**config.mk**
```make
export PLATFORM = asap7
export DESIGN_NAME = uart_boot_loader
export DESIGN_NICKNAME = d
export VERILOG_FILES = /design/src/rtl/uart_boot_pkg.sv /design/src/rtl/uart_rx_tx.sv /design/src/rtl/uart_boot_loader.sv
export SDC_FILE = /design/constraint.sdc
export NUM_CORES = 1
export LEC_CHECK = 0
export BUFFER_PORTS_ARGS = -buffer_cell BUFx4_ASAP7_75t_R
export CAP_MARGIN = 20
export CORE_MARGIN = 1
export CORE_UTILIZATION = 60
export CORNER = TC
export CTS_BUF_LIST = BUFx8_ASAP7_75t_R
export CTS_CLUSTER_DIAMETER = 25
export DETAILED_ROUTE_END_ITERATION = 6
export PLACE_DENSITY = 0.8
export SLEW_MARGIN = 5
export SYNTH_ARGS = -nofsm -noshare
export SYNTH_HDL_FRONTEND = slang
export SYNTH_HIERARCHICAL = 1
export SYNTH_MINIMUM_KEEP_SIZE = 0
export SYNTH_SLANG_ARGS = --single-unit
```
**constraint.sdc**
```tcl
# times in ps, capacitances in fF
create_clock -name fpga_clk -period 744 [get_ports fpga_clk]
set_clock_uncertainty 5 [all_clocks]
set_input_delay 0 -clock fpga_clk [delete_from_list [all_inputs] [get_ports fpga_clk]]
set_output_delay 0 -clock fpga_clk [all_outputs]
set_load 0.5 [all_outputs]
```
**src/rtl/uart_boot_pkg.sv**
```systemverilog
// Shared types and constants for the UART boot loader.
package uart_boot_pkg;

  // Loader session states
  typedef enum logic [2:0] {
    IDLE,
    HDR,
    CNT_LO,
    CNT_HI,
    DATA,
    ACK,
    NAK,
    END
  } boot_state_t;

  localparam logic [7:0] ACK_BYTE = 8'h06;
  localparam logic [7:0] NAK_BYTE = 8'h15;
  localparam logic [7:0] END_HDR  = 8'hFF;

  // Integer clocks per UART bit (truncating division)
  function automatic int clks_per_bit(input int freq, input int baud);
    return freq / baud;
  endfunction

endpackage

```
**src/rtl/uart_rx_tx.sv**
```systemverilog
// 8N1 UART receiver and transmitter sharing one bit period.
// The RX input is expected to be synchronised already.
module uart_rx_tx
  import uart_boot_pkg::*;
#(
  parameter int CLKS_PER_BIT = 10
) (
  input  logic       clk_i,
  input  logic       rst_ni,
  input  logic       rx_i,
  output logic [7:0] rx_data_o,
  output logic       rx_valid_o,
  output logic       rx_ferr_o,
  input  logic [7:0] tx_data_i,
  input  logic       tx_start_i,
  output logic       tx_busy_o,
  output logic       tx_o
);

  localparam int CPB    = (CLKS_PER_BIT < 2) ? 2 : CLKS_PER_BIT;
  localparam int HALF   = CPB / 2;
  localparam int CNT_W  = $clog2(CPB);

  localparam logic [CNT_W-1:0] FULL_M1 = CNT_W'(CPB - 1);
  localparam logic [CNT_W-1:0] HALF_M1 = CNT_W'(HALF - 1);

  typedef enum logic [1:0] {RX_IDLE, RX_START, RX_BITS, RX_STOP} rx_state_t;
  typedef enum logic {TX_IDLE, TX_BUSY} tx_state_t;

  rx_state_t        rx_state_q, rx_state_d;
  logic [CNT_W-1:0] rx_cnt_q, rx_cnt_d;
  logic [2:0]       rx_bit_q, rx_bit_d;
  logic [7:0]       rx_shift_q, rx_shift_d;
  logic             rx_prev_q;
  logic             rx_valid_q, rx_valid_d;
  logic             rx_ferr_q, rx_ferr_d;

  tx_state_t        tx_state_q, tx_state_d;
  logic [CNT_W-1:0] tx_cnt_q, tx_cnt_d;
  logic [3:0]       tx_bit_q, tx_bit_d;
  logic [8:0]       tx_shift_q, tx_shift_d;
  logic             tx_q, tx_d;

  // RX and TX state registers
  always_ff @(posedge clk_i or negedge rst_ni) begin
    if (!rst_ni) begin
      rx_state_q <= RX_IDLE;
      rx_cnt_q   <= '0;
      rx_bit_q   <= '0;
      rx_shift_q <= '0;
      rx_prev_q  <= 1'b1;
      rx_valid_q <= 1'b0;
      rx_ferr_q  <= 1'b0;
      tx_state_q <= TX_IDLE;
      tx_cnt_q   <= '0;
      tx_bit_q   <= '0;
      tx_shift_q <= '1;
      tx_q       <= 1'b1;
    end else begin
      rx_state_q <= rx_state_d;
      rx_cnt_q   <= rx_cnt_d;
      rx_bit_q   <= rx_bit_d;
      rx_shift_q <= rx_shift_d;
      rx_prev_q  <= rx_i;
      rx_valid_q <= rx_valid_d;
      rx_ferr_q  <= rx_ferr_d;
      tx_state_q <= tx_state_d;
      tx_cnt_q   <= tx_cnt_d;
      tx_bit_q   <= tx_bit_d;
      tx_shift_q <= tx_shift_d;
      tx_q       <= tx_d;
    end
  end

  // RX: falling-edge start, half-bit start check, mid-bit sampling, stop check
  always_comb begin
    rx_state_d = rx_state_q;
    rx_cnt_d   = rx_cnt_q;
    rx_bit_d   = rx_bit_q;
    rx_shift_d = rx_shift_q;
    rx_valid_d = 1'b0;
    rx_ferr_d  = 1'b0;
    case (rx_state_q)
      RX_IDLE: begin
        if (rx_prev_q && !rx_i) begin
          rx_state_d = RX_START;
          rx_cnt_d   = '0;
        end
      end
      RX_START: begin
        if (rx_cnt_q == HALF_M1) begin
          rx_cnt_d = '0;
          if (rx_i) begin
            rx_state_d = RX_IDLE;  // glitch, not a real start bit
          end else begin
            rx_state_d = RX_BITS;
            rx_bit_d   = '0;
          end
        end else begin
          rx_cnt_d = rx_cnt_q + CNT_W'(1);
        end
      end
      RX_BITS: begin
        if (rx_cnt_q == FULL_M1) begin
          rx_cnt_d   = '0;
          rx_shift_d = {rx_i, rx_shift_q[7:1]};
          if (rx_bit_q == 3'd7) begin
            rx_state_d = RX_STOP;
          end else begin
            rx_bit_d = rx_bit_q + 3'd1;
          end
        end else begin
          rx_cnt_d = rx_cnt_q + CNT_W'(1);
        end
      end
      RX_STOP: begin
        if (rx_cnt_q == FULL_M1) begin
          rx_cnt_d   = '0;
          rx_state_d = RX_IDLE;
          rx_valid_d = rx_i;
          rx_ferr_d  = !rx_i;
        end else begin
          rx_cnt_d = rx_cnt_q + CNT_W'(1);
        end
      end
      default: rx_state_d = RX_IDLE;
    endcase
  end

  // TX: start bit on accept, then 8 data bits LSB first, then stop
  always_comb begin
    tx_state_d = tx_state_q;
    tx_cnt_d   = tx_cnt_q;
    tx_bit_d   = tx_bit_q;
    tx_shift_d = tx_shift_q;
    tx_d       = tx_q;
    case (tx_state_q)
      TX_IDLE: begin
        tx_d = 1'b1;
        if (tx_start_i) begin
          tx_state_d = TX_BUSY;
          tx_shift_d = {1'b1, tx_data_i};
          tx_cnt_d   = '0;
          tx_bit_d   = '0;
          tx_d       = 1'b0;
        end
      end
      TX_BUSY: begin
        if (tx_cnt_q == FULL_M1) begin
          tx_cnt_d = '0;
          if (tx_bit_q == 4'd9) begin
            tx_state_d = TX_IDLE;
            tx_d       = 1'b1;
          end else begin
            tx_bit_d   = tx_bit_q + 4'd1;
            tx_d       = tx_shift_q[0];
            tx_shift_d = {1'b1, tx_shift_q[8:1]};
          end
        end else begin
          tx_cnt_d = tx_cnt_q + CNT_W'(1);
        end
      end
      default: tx_state_d = TX_IDLE;
    endcase
  end

  assign rx_data_o  = rx_shift_q;
  assign rx_valid_o = rx_valid_q;
  assign rx_ferr_o  = rx_ferr_q;
  assign tx_busy_o  = (tx_state_q != TX_IDLE);
  assign tx_o       = tx_q;

endmodule

```
**src/rtl/uart_boot_loader.sv**
```systemverilog
// UART boot loader: debounced start button opens a session that holds the
// CPU in reset while framed word streams are written into memory banks.
module uart_boot_loader
  import uart_boot_pkg::*;
#(
  parameter int CLK_FREQ  = 23000000,
  parameter int BAUD      = 115200,
  parameter int NUM_BANKS = 2,
  parameter int ADDR_W    = 14,
  parameter int DEB_MS    = 10
) (
  input  logic                 fpga_clk,
  input  logic                 fpga_rst,
  input  logic                 start_pg,
  input  logic                 rx,
  output logic                 tx,
  output logic                 cpu_rst,
  output logic [NUM_BANKS-1:0] wr_en,
  output logic [ADDR_W-1:0]    wr_addr,
  output logic [31:0]          wr_data,
  output logic                 load_active,
  output logic                 load_done,
  output logic                 err
);

  localparam int    CPB     = clks_per_bit(CLK_FREQ, BAUD);
  localparam longint DEB_CYC = (longint'(DEB_MS) * longint'(CLK_FREQ)) / 1000;
  localparam int    DEB_N   = (DEB_CYC < 1) ? 1 : int'(DEB_CYC);
  localparam int    DEB_W   = $clog2(DEB_N + 1);
  localparam int    BANK_W  = (NUM_BANKS > 1) ? $clog2(NUM_BANKS) : 1;

  // Input synchronisers and debounce
  logic             rx_meta_q, rx_sync_q;
  logic             st_meta_q, st_sync_q;
  logic             deb_q;
  logic [DEB_W-1:0] deb_cnt_q;
  logic             press_q;

  // UART interface
  logic [7:0] rx_data;
  logic       rx_valid;
  logic       rx_ferr;
  logic [7:0] tx_data;
  logic       tx_start;
  logic       tx_busy;

  // Session FSM
  boot_state_t          state_q, state_d;
  logic [BANK_W-1:0]    bank_q, bank_d;
  logic [7:0]           cnt_lo_q, cnt_lo_d;
  logic [15:0]          remain_q, remain_d;
  logic [ADDR_W-1:0]    addr_q, addr_d;
  logic [1:0]           byte_idx_q, byte_idx_d;
  logic [23:0]          word_q, word_d;
  logic [NUM_BANKS-1:0] wr_en_q, wr_en_d;
  logic [ADDR_W-1:0]    wr_addr_q, wr_addr_d;
  logic [31:0]          wr_data_q, wr_data_d;
  logic                 load_active_q, load_active_d;
  logic                 load_done_q, load_done_d;
  logic                 err_q, err_d;
  logic                 cpu_rst_q, cpu_rst_d;

  logic [15:0]          cnt_n;
  logic [NUM_BANKS-1:0] bank_onehot;

  // Two-flop synchronisers for the asynchronous board inputs
  always_ff @(posedge fpga_clk or negedge fpga_rst) begin
    if (!fpga_rst) begin
      rx_meta_q <= 1'b1;
      rx_sync_q <= 1'b1;
      st_meta_q <= 1'b0;
      st_sync_q <= 1'b0;
    end else begin
      rx_meta_q <= rx;
      rx_sync_q <= rx_meta_q;
      st_meta_q <= start_pg;
      st_sync_q <= st_meta_q;
    end
  end

  // Debounce: accept a new button level only after DEB_N stable cycles;
  // a press is the accepted 0->1 transition
  always_ff @(posedge fpga_clk or negedge fpga_rst) begin
    if (!fpga_rst) begin
      deb_q     <= 1'b0;
      deb_cnt_q <= '0;
      press_q   <= 1'b0;
    end else begin
      press_q <= 1'b0;
      if (st_sync_q == deb_q) begin
        deb_cnt_q <= '0;
      end else if (deb_cnt_q == DEB_W'(DEB_N - 1)) begin
        deb_q     <= st_sync_q;
        deb_cnt_q <= '0;
        press_q   <= st_sync_q;
      end else begin
        deb_cnt_q <= deb_cnt_q + DEB_W'(1);
      end
    end
  end

  uart_rx_tx #(
    .CLKS_PER_BIT(CPB)
  ) u_uart (
    .clk_i      (fpga_clk),
    .rst_ni     (fpga_rst),
    .rx_i       (rx_sync_q),
    .rx_data_o  (rx_data),
    .rx_valid_o (rx_valid),
    .rx_ferr_o  (rx_ferr),
    .tx_data_i  (tx_data),
    .tx_start_i (tx_start),
    .tx_busy_o  (tx_busy),
    .tx_o       (tx)
  );

  assign cnt_n = {rx_data, cnt_lo_q};

  generate
    for (genvar gi = 0; gi < NUM_BANKS; gi++) begin : g_bank_sel
      assign bank_onehot[gi] = (32'(bank_q) == gi);
    end
  endgenerate

  // Session FSM state and registered outputs
  always_ff @(posedge fpga_clk or negedge fpga_rst) begin
    if (!fpga_rst) begin
      state_q       <= IDLE;
      bank_q        <= '0;
      cnt_lo_q      <= '0;
      remain_q      <= '0;
      addr_q        <= '0;
      byte_idx_q    <= '0;
      word_q        <= '0;
      wr_en_q       <= '0;
      wr_addr_q     <= '0;
      wr_data_q     <= '0;
      load_active_q <= 1'b0;
      load_done_q   <= 1'b0;
      err_q         <= 1'b0;
      cpu_rst_q     <= 1'b1;
    end else begin
      state_q       <= state_d;
      bank_q        <= bank_d;
      cnt_lo_q      <= cnt_lo_d;
      remain_q      <= remain_d;
      addr_q        <= addr_d;
      byte_idx_q    <= byte_idx_d;
      word_q        <= word_d;
      wr_en_q       <= wr_en_d;
      wr_addr_q     <= wr_addr_d;
      wr_data_q     <= wr_data_d;
      load_active_q <= load_active_d;
      load_done_q   <= load_done_d;
      err_q         <= err_d;
      cpu_rst_q     <= cpu_rst_d;
    end
  end

  // Session FSM next state: header, count, data words, replies
  always_comb begin
    state_d       = state_q;
    bank_d        = bank_q;
    cnt_lo_d      = cnt_lo_q;
    remain_d      = remain_q;
    addr_d        = addr_q;
    byte_idx_d    = byte_idx_q;
    word_d        = word_q;
    wr_en_d       = '0;
    wr_addr_d     = wr_addr_q;
    wr_data_d     = wr_data_q;
    load_active_d = load_active_q;
    load_done_d   = 1'b0;
    err_d         = err_q;
    tx_start      = 1'b0;
    tx_data       = ACK_BYTE;

    case (state_q)
      IDLE: begin
        if (press_q) begin
          state_d       = HDR;
          load_active_d = 1'b1;
          err_d         = 1'b0;
        end
      end
      HDR: begin
        if (rx_ferr) begin
          err_d   = 1'b1;
          state_d = NAK;
        end else if (rx_valid) begin
          if (32'(rx_data) < 32'(NUM_BANKS)) begin
            bank_d  = rx_data[BANK_W-1:0];
            state_d = CNT_LO;
          end else if (rx_data == END_HDR) begin
            state_d = END;
          end else begin
            err_d   = 1'b1;
            state_d = NAK;
          end
        end
      end
      CNT_LO: begin
        if (rx_ferr) begin
          err_d   = 1'b1;
          state_d = NAK;
        end else if (rx_valid) begin
          cnt_lo_d = rx_data;
          state_d  = CNT_HI;
        end
      end
      CNT_HI: begin
        if (rx_ferr) begin
          err_d   = 1'b1;
          state_d = NAK;
        end else if (rx_valid) begin
          if (32'(cnt_n) > (32'd1 << ADDR_W)) begin
            err_d   = 1'b1;
            state_d = NAK;
          end else if (cnt_n == 16'd0) begin
            state_d = ACK;
          end else begin
            remain_d   = cnt_n;
            addr_d     = '0;
            byte_idx_d = '0;
            state_d    = DATA;
          end
        end
      end
      DATA: begin
        if (rx_ferr) begin
          err_d   = 1'b1;
          state_d = NAK;
        end else if (rx_valid) begin
          byte_idx_d = byte_idx_q + 2'd1;
          case (byte_idx_q)
            2'd0: word_d[7:0]   = rx_data;
            2'd1: word_d[15:8]  = rx_data;
            2'd2: word_d[23:16] = rx_data;
            default: begin
              wr_en_d   = bank_onehot;
              wr_addr_d = addr_q;
              wr_data_d = {rx_data, word_q};
              addr_d    = addr_q + ADDR_W'(1);
              remain_d  = remain_q - 16'd1;
              if (remain_q == 16'd1) begin
                state_d = ACK;
              end
            end
          endcase
        end
      end
      ACK: begin
        tx_data = ACK_BYTE;
        if (!tx_busy) begin
          tx_start = 1'b1;
          state_d  = HDR;
        end
      end
      NAK: begin
        tx_data = NAK_BYTE;
        if (!tx_busy) begin
          tx_start = 1'b1;
          state_d  = HDR;
        end
      end
      END: begin
        tx_data = ACK_BYTE;
        if (!tx_busy) begin
          tx_start      = 1'b1;
          load_done_d   = 1'b1;
          load_active_d = 1'b0;
          state_d       = IDLE;
        end
      end
      default: state_d = IDLE;
    endcase

    // CPU held in reset for the whole session plus the cycle leaving END
    cpu_rst_d = (state_d != IDLE) || (state_q == END);
  end

  assign cpu_rst     = cpu_rst_q;
  assign wr_en       = wr_en_q;
  assign wr_addr     = wr_addr_q;
  assign wr_data     = wr_data_q;
  assign load_active = load_active_q;
  assign load_done   = load_done_q;
  assign err         = err_q;

endmodule
```
==> impl_metrics.toml, run 1 <==
[synthesis]
synth_compound_area_frac = 0.1894
postSynthCellCount = 967
synth-simple-area-share = 0.2143
ys_types = 34
synthAdderAreaFrac = 0
avgSynthCellArea_um2 = 0.1444
synth_ff_type = "DFFASRHQNx1"
synth-async-reset-ratio = 1.000
synth_top_area_cell = "DFFASRHQNx1"
ys_ff_latch = 190
ys_seq_area_frac = 0.5157
yosys_warnings = 33
synth_area_um2 = 139.7
synth_comb_area_leader = "simple AND/OR/NAND/NOR gates"
synth_xor_area_frac = 0.01148
synth_top_area_frac = 0.5157
ys_top_cells_by_area = "DFFASRHQNx1, OA21x2, NAND2x1"

[cts]
cts.htree.levels = 4
clockBufferDepth = 2
path_clk_slew_ps = 24
tritoncts = "built"
insertion_delay_ps = 68
clockRootBuffer = "BUFx8"
cts_buffers = 17
clock-sinks = 190

[route]
post_drt_via_cell_ratio = 7.044
drcViolationCount = 0
wl_per_cell_um = 1.834
final_antenna_net_count = 0
drtPass1Iterations = 4
drtIter0Drc = 350
routed_wirelength_um = 2454
route.vias.total = 9425

[critical_path]
crit_path_max_incr_delay_ps = 107
crit_path_end_kind = "flop"
crit_type = "flop to flop"
cp_cell_sequence = "INVx1 > NAND2x1 > AO22x1 > OR3x1 > NOR2x1 > OA21x2"
cp_max_fo = 23
cp_slowest_cell = "DFFASRHQNx1"
worst_ep_required_time_ps = 799
cp-start-kind = "flop"
cp.arrival_ps = 550
crit_start = "state_q[2]$_DFF_PN0_"
r2r_start = "state_q[2]$_DFF_PN0_"

[timing]
fmax_mhz = 2020
relSlewSlack = 0.3387
finalHoldViolCount = 0
fin_crit_sh = 0.6655
setup_viol = 0
slew_violations = 0
fin_crit_ps = 495.1
rsz0062_at_grt = "false"
worst_pin_slew_ps = 211.6
fin_tns_setup_ps = 0

[pwr]
p_sw_w = 0.0001657
power_leakage_nw = 128.2
seqPwrFrac = 0.400
swShare = 0.3713
powerDensity_mw_per_mm2 = 2746
combinationalPowerShare = 0.076
p_int_w = 0.0002805
clkPwrFrac = 0.524
irDropWorstVdd_mv = 1.556

[grt]
grt_pass1_wl_um = 4071
first_global_vias = 8525
track_usage = 0.1015
grt_max_degree = 119
gr-total-overflow = 0

[outcome]
status = "complete, no violations"

[placed_design]
dp_cells = 1289
numPortBuffers = 56
dpl.hpwl_um = 1654
gp_congestion = 0.5614

[final_layout]
layout_commonest_cell = "TIEHIx1"
drive_gt1_frac = 0.2096
fill_cells = 1170
layout.nets = 1217
diodes = 0
area_delta_synth_final_pct = 16.40
layout_common_cells = "TIEHIx1, DFFASRHQNx1, INVx1, NAND2x1, OA21x2"
fin_cells = 1338

[floorplanning]
rows = 56
ioPinCount = 57
core_um2 = 230.2
start_util = 0.6066
fp.dieW_um = 17.26
die_height_um = 17.26
die-area_um2 = 297.8

[worst_hold_path]
hp-class = "input pin to async pin"

[run]
drv_cap = 0
-- synth_stat cells, drive strengths merged (7+ instances only) --
cell / count
AND2: 23
AND3: 66
AND4: 17
AND5: 7
AO21: 66
AO221: 7
AO32: 14
AOI21: 27
BUF: 42
DFFASRHQN: 190
INV: 145
NAND2: 93
NOR2: 39
OA21: 85
OA211: 10
OAI21: 27
OR2: 19
OR3: 38
OR4: 19
-- path summary, 6_finish.rpt --
| kind | to | slack [ps] | cells past startpoint |
|---|---|---|---|
| min | wr_data[17]$_DFFE_PN0P_ | 13 | 6 |
| min reg2reg | st_sync_q$_DFF_PN0_ | 39 | 1 |
| min in group fpga_clk | rx_meta_q$_DFF_PN1_ | 18 | 6 |
| max in group asynchronous | cpu_rst$_DFF_PN1_ | 589 | 6 |
| max reg2reg | word_q[13]$_DFFE_PN0P_ | 249 | 6 |
| max | word_q[13]$_DFFE_PN0P_ | 249 | 6 |
-- cells by family after synthesis --
group,count (synthesis)
xor gates and xnor gates,10
DFF,190
buffers and inverters,187
other,3
and+or+nand+nor,329
AOI/OAI and AO/OA,248
-- state kept, by name (all words and copies together), names as in the netlist, 2 cells and up --
| register | flops |
|---|---|
| wr_en | 2 |
| u_uart/rx_bit_q | 3 |
| remain_q | 16 |
| wr_data | 32 |
| u_uart/rx_data_o | 8 |
| cnt_lo_q | 8 |
| state_q | 3 |
| addr_q | 14 |
| u_uart/tx_cnt_q | 8 |
| deb_cnt_q | 18 |
| u_uart/tx_bit_q | 4 |
| word_q | 24 |
| wr_addr | 14 |
| u_uart/rx_cnt_q | 8 |
| byte_idx_q | 2 |
| u_uart/rx_state_q | 2 |
| u_uart/tx_shift_q | 8 |
-- metrics by stage --
stage	hold slack [ps]	power [W]	utilization	setup WS [ps]	instance area, µm²
finish	12.86	0.0004464	0.7061	248.9	162.6
global route	14.40	0.0004583	0.7061	236.5	162.6
CTS	0.2303	0.0004477	0.7057	258.0	162.5
detailed placement	7.548	0.0002156	0.6706	264.2	154.4
global placement	7.491	0.0002152	0.6706	272.6	154.4
floorplan	-31.67	0.0002078	-	327.0	148.1
-- worst max-delay path, delay by kind of cell, from the launching register on --
kind,cells,cell delay [ps]
simple gates,3,229
flops,1,107
compound gates,2,87
buf+inv,1,55
-- power by group through the flow --
stage | combinational, W | clock, W | sequential, W
floorplan | 0.0000242 | 0 | 0.000184
global placement | 0.0000313 | 0 | 0.000184
detailed placement | 0.0000316 | 0 | 0.000184
CTS | 0.0000335 | 0.000236 | 0.000179
global route | 0.0000366 | 0.000243 | 0.000179
finish | 0.0000338 | 0.000234 | 0.000178
-- metal layers --
| metal | up-vias | global-route usage | wire length, µm |
|---|---|---|---|
| M1 | 3549 | - | - |
| M2 | 5298 | 0.2419 | 891 |
| M3 | 514 | 0.2144 | 1303 |
| M4 | 62 | 0.02084 | 213 |
| M5 | 2 | 0.02035 | 44 |
| M6 | 0 | 0 | 1 |
| M7 | - | 0 | 0 |
-- timing repair --
| item | in CTS | in global routing |
|---|---|---|
| hold endpoints to repair | 74 | 3 |
| hold buffers | 16 | 1 |
| setup buffers | 0 | 0 |
-- final cells by class --
| class | instances | area (µm²) | share of cell area |
|---|---|---|---|
| clock buffer | 17 | 2.974 | 0.01830 |
| clock inverter | 15 | 3.849 | 0.02368 |
| inverter | 145 | 6.342 | 0.03901 |
| multi-input combinational | 587 | 57.98 | 0.3567 |
| sequential | 190 | 72.03 | 0.4430 |
| tap | 112 | 3.266 | 0.02009 |
| tie | 195 | 8.529 | 0.05247 |
| timing repair buffer | 77 | 7.596 | 0.04673 |
Note: power is estimated with default switching activity, not from simulation.
==> run 2, diff against run 1 <==
==> constraint.sdc (replaced) <==
# times in ps, capacitances in fF
create_clock -name fpga_clk -period 460 [get_ports fpga_clk]
set_clock_uncertainty 5 [all_clocks]
set_input_delay 0 -clock fpga_clk [delete_from_list [all_inputs] [get_ports fpga_clk]]
set_output_delay 0 -clock fpga_clk [all_outputs]
set_load 0.5 [all_outputs]
==> impl_metrics.toml, run 2 (same netlist as run 1, synthesis figures left out) <==
[timing]
setup_viol = 0
fmax_mhz = 2492
slew_violations = 0
finalHoldViolCount = 7
hold_ws_ps = -2.693
fin_tns_setup_ps = 0
fin_crit_ps = 401.3
worst_pin_slew_ps = 155.6
relSlewSlack = 0.5137
rsz0062_at_grt = "false"
fin_crit_sh = 0.8723

[pwr]
seqPwrFrac = 0.415
total_power_w = 0.0006962
p_int_w = 0.0004465
powerDensity_mw_per_mm2 = 4274
power_leakage_nw = 130.5
clkPwrFrac = 0.507
irDropWorstVdd_mv = 2.039
p_sw_w = 0.0002496
combinationalPowerShare = 0.078
swShare = 0.3585

[route]
m3WireLength_um = 1296
wl_per_cell_um = 1.820
drtPass1Iterations = 4
drtIter0Drc = 242
post_drt_via_cell_ratio = 7.024
drcViolationCount = 0
routed_wirelength_um = 2459
dr_wl_m4_um = 244
final_antenna_net_count = 0
route.vias.total = 9489
m2_length_um = 875

[placed_design]
gp_congestion = 0.5781
numPortBuffers = 56
dpl.hpwl_um = 1687

[grt]
grt_max_degree = 78
grt_pass1_wl_um = 4054
first_global_vias = 8497
track_usage = 0.1018
gr-total-overflow = 0

[final_layout]
diodes = 0
layout_common_cells = "TIEHIx1, DFFASRHQNx1, INVx1, NAND2x1, OA21x2"
layout.nets = 1230
postLayoutCoreUtil = 0.7074
drive_gt1_frac = 0.2179
largest_reg_flops = 32
layout_commonest_cell = "TIEHIx1"
fill_cells = 1221
area_delta_synth_final_pct = 16.63

[critical_path]
crit_top_cell = "AND2x2"
cp_cell_sequence = "AND2x2 > NAND2x1 > OA211x2 > AND5x1 > XNOR2x2 > AND2x2"
cp_slowest_cell = "DFFASRHQNx1"
worst_ep_required_time_ps = 504
crit_path_max_incr_delay_ps = 86
cp.arrival_ps = 445
cp_max_fo = 12
crit_path_end_kind = "flop"
cp-start-kind = "flop"
crit_type = "flop to flop"

[cts]
cts_buffers = 17
clockRootBuffer = "BUFx8"
cts_setup_buffers = 0
insertion_delay_ps = 67
cts.htree.levels = 4
clockBufferDepth = 2
path_clk_slew_ps = 22
clock-sinks = 190
cts_hold_buf = 14
tritoncts = "built"

[floorplanning]
core_um2 = 230.2
fp.dieW_um = 17.26
start_util = 0.6066
die_height_um = 17.26
ioPinCount = 57
rows = 56
die-area_um2 = 297.8

[outcome]
violations = "hold timing"
status = "complete, but fails checks"

[run]
drv_cap = 0

[worst_hold_path]
hp-class = "input pin to async pin"
run 2: layout make-up:
class                           instances  area, µm²  area share
Sequential cell                       190      72.03      0.4422
Multi-Input combinational cell        587      57.98      0.3560
Timing Repair Buffer                   90      8.777     0.05388
Tie cell                              195      8.529     0.05236
Inverter                              145      6.342     0.03894
Tap cell                              112      3.266     0.02005
Clock inverter                         15      2.989     0.01835
Clock buffer                           17      2.974     0.01826
run 2: power by group through the flow:
stage	Sequential, W	Combinational (W)	Clock, W
2_1_floorplan	0.000297	0.0000392	0
3_3_place_gp	0.000298	0.0000508	0
3_5_place_dp	0.000298	0.0000512	0
4_1_cts	0.000289	0.0000539	0.000356
5_1_grt	0.000289	0.0000582	0.000370
6_report	0.000289	0.0000541	0.000353
run 2: stage by stage:
stage	cell area [µm²]	instances	worst slack [ps]	hold WS, ps
finish	162.9	1351	58.74	-2.693
CTS	162.9	1351	63.79	0.5484
global placement	155.8	1305	75.64	7.476
global route	162.9	1351	52.02	0.5696
detailed placement	155.8	1305	69.17	7.539
floorplan	148.1	1159	43.05	-31.67
run 2: routing by layer:
metal | vias to the layer above | GRT usage | part of all wire
M1 | 3575 | - | -
M2 | 5322 | 0.2386 | 0.36
M3 | 536 | 0.2158 | 0.53
M4 | 56 | 0.02448 | 0.099
M5 | 0 | 0.02021 | 0.017
M6 | 0 | 0 | 0
M7 | - | 0 | 0
run 2: final timing paths:
kind,start,to,slack [ps],depth (start not counted)
setup / recovery,state_q[0]$_DFF_PN0_,addr_q[8]$_DFFE_PN0P_,59,6
max in group asynchronous,fpga_rst,u_uart/tx_shift_q[2]$_DFFE_PN1P_,374,5
hold / removal,fpga_rst,wr_data[20]$_DFFE_PN0P_,-3,5
hold reg to reg,rx_meta_q$_DFF_PN1_,rx_sync_q$_DFF_PN1_,38,1
setup reg to reg,state_q[0]$_DFF_PN0_,addr_q[8]$_DFFE_PN0P_,59,6
min in group fpga_clk,start_pg,st_meta_q$_DFF_PN0_,3,5
run 2: critical path, delay by kind of cell (launching register included):
| family | cells | cell delay, ps |
|---|---|---|
| AND/OR/NAND/NOR | 4 | 201 |
| AO/OA/AOI/OAI | 1 | 45 |
| XOR/XNOR | 1 | 42 |
| flip-flops | 1 | 86 |
==> run 3, diff against run 2 <==
==> constraint.sdc (replaced) <==
# times in ps, capacitances in fF
create_clock -name fpga_clk -period 430 [get_ports fpga_clk]
set_clock_uncertainty 5 [all_clocks]
set_input_delay 0 -clock fpga_clk [delete_from_list [all_inputs] [get_ports fpga_clk]]
set_output_delay 0 -clock fpga_clk [all_outputs]
set_load 0.5 [all_outputs]
==> impl_metrics.toml, run 3 (same netlist as run 1, synthesis figures left out) <==
[outcome]
status = "complete, no violations"

[route]
m3WireLength_um = 1335
final_antenna_net_count = 0
m2_length_um = 877
post_drt_via_cell_ratio = 7.095
route.vias.total = 9642
dr_wl_m4_um = 270
drtPass1Iterations = 4
wl_per_cell_um = 1.854
drcViolationCount = 0
drtIter0Drc = 292
routed_wirelength_um = 2519

[cts]
clockRootBuffer = "BUFx8"
cts_hold_buf = 14
insertion_delay_ps = 67
tritoncts = "built"
cts.htree.levels = 4
clockBufferDepth = 2
clock-sinks = 190
path_clk_slew_ps = 21
cts_setup_buffers = 0
cts_buffers = 17

[floorplanning]
start_util = 0.6066
core_um2 = 230.2
die-area_um2 = 297.8
rows = 56
fp.dieW_um = 17.26
die_height_um = 17.26
ioPinCount = 57

[final_layout]
diodes = 0
drive_gt1_frac = 0.2229
fin_cells = 1359
layout_common_cells = "TIEHIx1, DFFASRHQNx1, INVx1, NAND2x1, OA21x2"
area_delta_synth_final_pct = 17.18
layout.nets = 1238
layout_commonest_cell = "TIEHIx1"
largest_reg_flops = 32

[grt]
grt_max_degree = 81
track_usage = 0.1031
gr-total-overflow = 0
grt_pass1_wl_um = 4128
first_global_vias = 8681

[timing]
fin_crit_ps = 410.4
worst_pin_slew_ps = 274.4
fin_crit_sh = 0.9545
relSlewSlack = 0.1424
fin_tns_setup_ps = 0
finalHoldViolCount = 0
rsz0062_at_grt = "false"
slew_violations = 0
setup_viol = 0
fmax_mhz = 2436

[critical_path]
crit_path_max_incr_delay_ps = 65
crit_path_end_kind = "flop"
cp_slowest_cell = "OR3x1"
cp_cell_sequence = "INVx1 > OR4x1 > OR5x1 > OA21x2 > OR3x1 > NOR2x1 > OA21x2"
crit_type = "flop to flop"
worst_ep_required_time_ps = 471
cp.arrival_ps = 452
crit_top_cell = "OA21x2"
crit_family = "simple AND/OR/NAND/NOR gates"
path_buf_inv = 1
cp_max_fo = 13
cp-start-kind = "flop"

[worst_hold_path]
hp-class = "input pin to flop"

[placed_design]
numPortBuffers = 56
dpl.hpwl_um = 1728
dp_cells = 1312
gp_congestion = 0.5592

[run]
drv_cap = 0

[pwr]
power_leakage_nw = 131.8
irDropWorstVdd_mv = 2.538
powerDensity_mw_per_mm2 = 4557
run 3: changes by cell type in the layout (fill, tap and decap cells not counted), sizes merged:
cell     change
BUF          +8
INV          -1
CKINVDC      +1
run 3: where the power goes:
part | switching (W) | leakage, nW | internal [W]
clock network | 0.000218 | 6.31 | 0.000160
registers | 0.00000833 | 27.3 | 0.000301
logic | 0.0000416 | 98.1 | 0.0000170
total | 0.000268 | 132 | 0.000478
run 3: worst paths after layout:
path,from,to,slack (ps),depth (start not counted)
setup / recovery,u_uart/rx_data_o[1]$_DFFE_PN0P_,word_q[11]$_DFFE_PN0P_,20,7
hold / removal,start_pg,st_meta_q$_DFF_PN0_,5,5
setup reg to reg,u_uart/rx_data_o[1]$_DFFE_PN0P_,word_q[11]$_DFFE_PN0P_,20,7
hold reg to reg,st_meta_q$_DFF_PN0_,st_sync_q$_DFF_PN0_,39,1
max in group asynchronous,fpga_rst,addr_q[7]$_DFFE_PN0P_,307,6
min in group asynchronous,fpga_rst,remain_q[2]$_DFFE_PN0P_,15,6
run 3: area by class of cell:
type	count	area, µm²
clock buffer	17	2.974
clock inverter	15	3.135
fill	1203	66.59
inverter	145	6.342
multi-input combinational	587	57.98
sequential	190	72.03
tap	112	3.266
tie	195	8.529
timing repair buffer	98	9.404
run 3: layer usage:
| metal | vias up | part of all wire | GRT usage |
|---|---|---|---|
| M3 | 593 | 0.53 | 0.2233 |
| M4 | 46 | 0.11 | 0.02761 |
| M6 | 0 | 0 | 0 |
| M5 | 0 | 0.014 | 0.01738 |
| M1 | 3591 | - | - |
| M7 | - | 0 | 0 |
| M2 | 5412 | 0.35 | 0.2354 |
run 3: stage by stage:
step	hold WS [ps]	cell area [µm²]	setup slack, ps	power, W	utilization
final	4.668	163.7	19.56	0.0007457	0.7108
after global routing	1.818	163.7	10.17	0.0007702	0.7108
after CTS	1.437	163.6	24.58	0.0007489	0.7105
after detailed placement	7.541	156.4	29.99	0.0003735	0.6791
after floorplan	-31.67	148.1	13.05	0.0003595	-
after global placement	7.476	156.4	42.63	0.0003728	0.6791
run 3: worst register-to-register path, stage by stage, from the launching register on:
cell         delay [ps]
DFFASRHQNx1          65
INVx1                17
OR4x1                52
OR5x1                61
OA21x2               31
OR3x1                66
NOR2x1               60
OA21x2               37
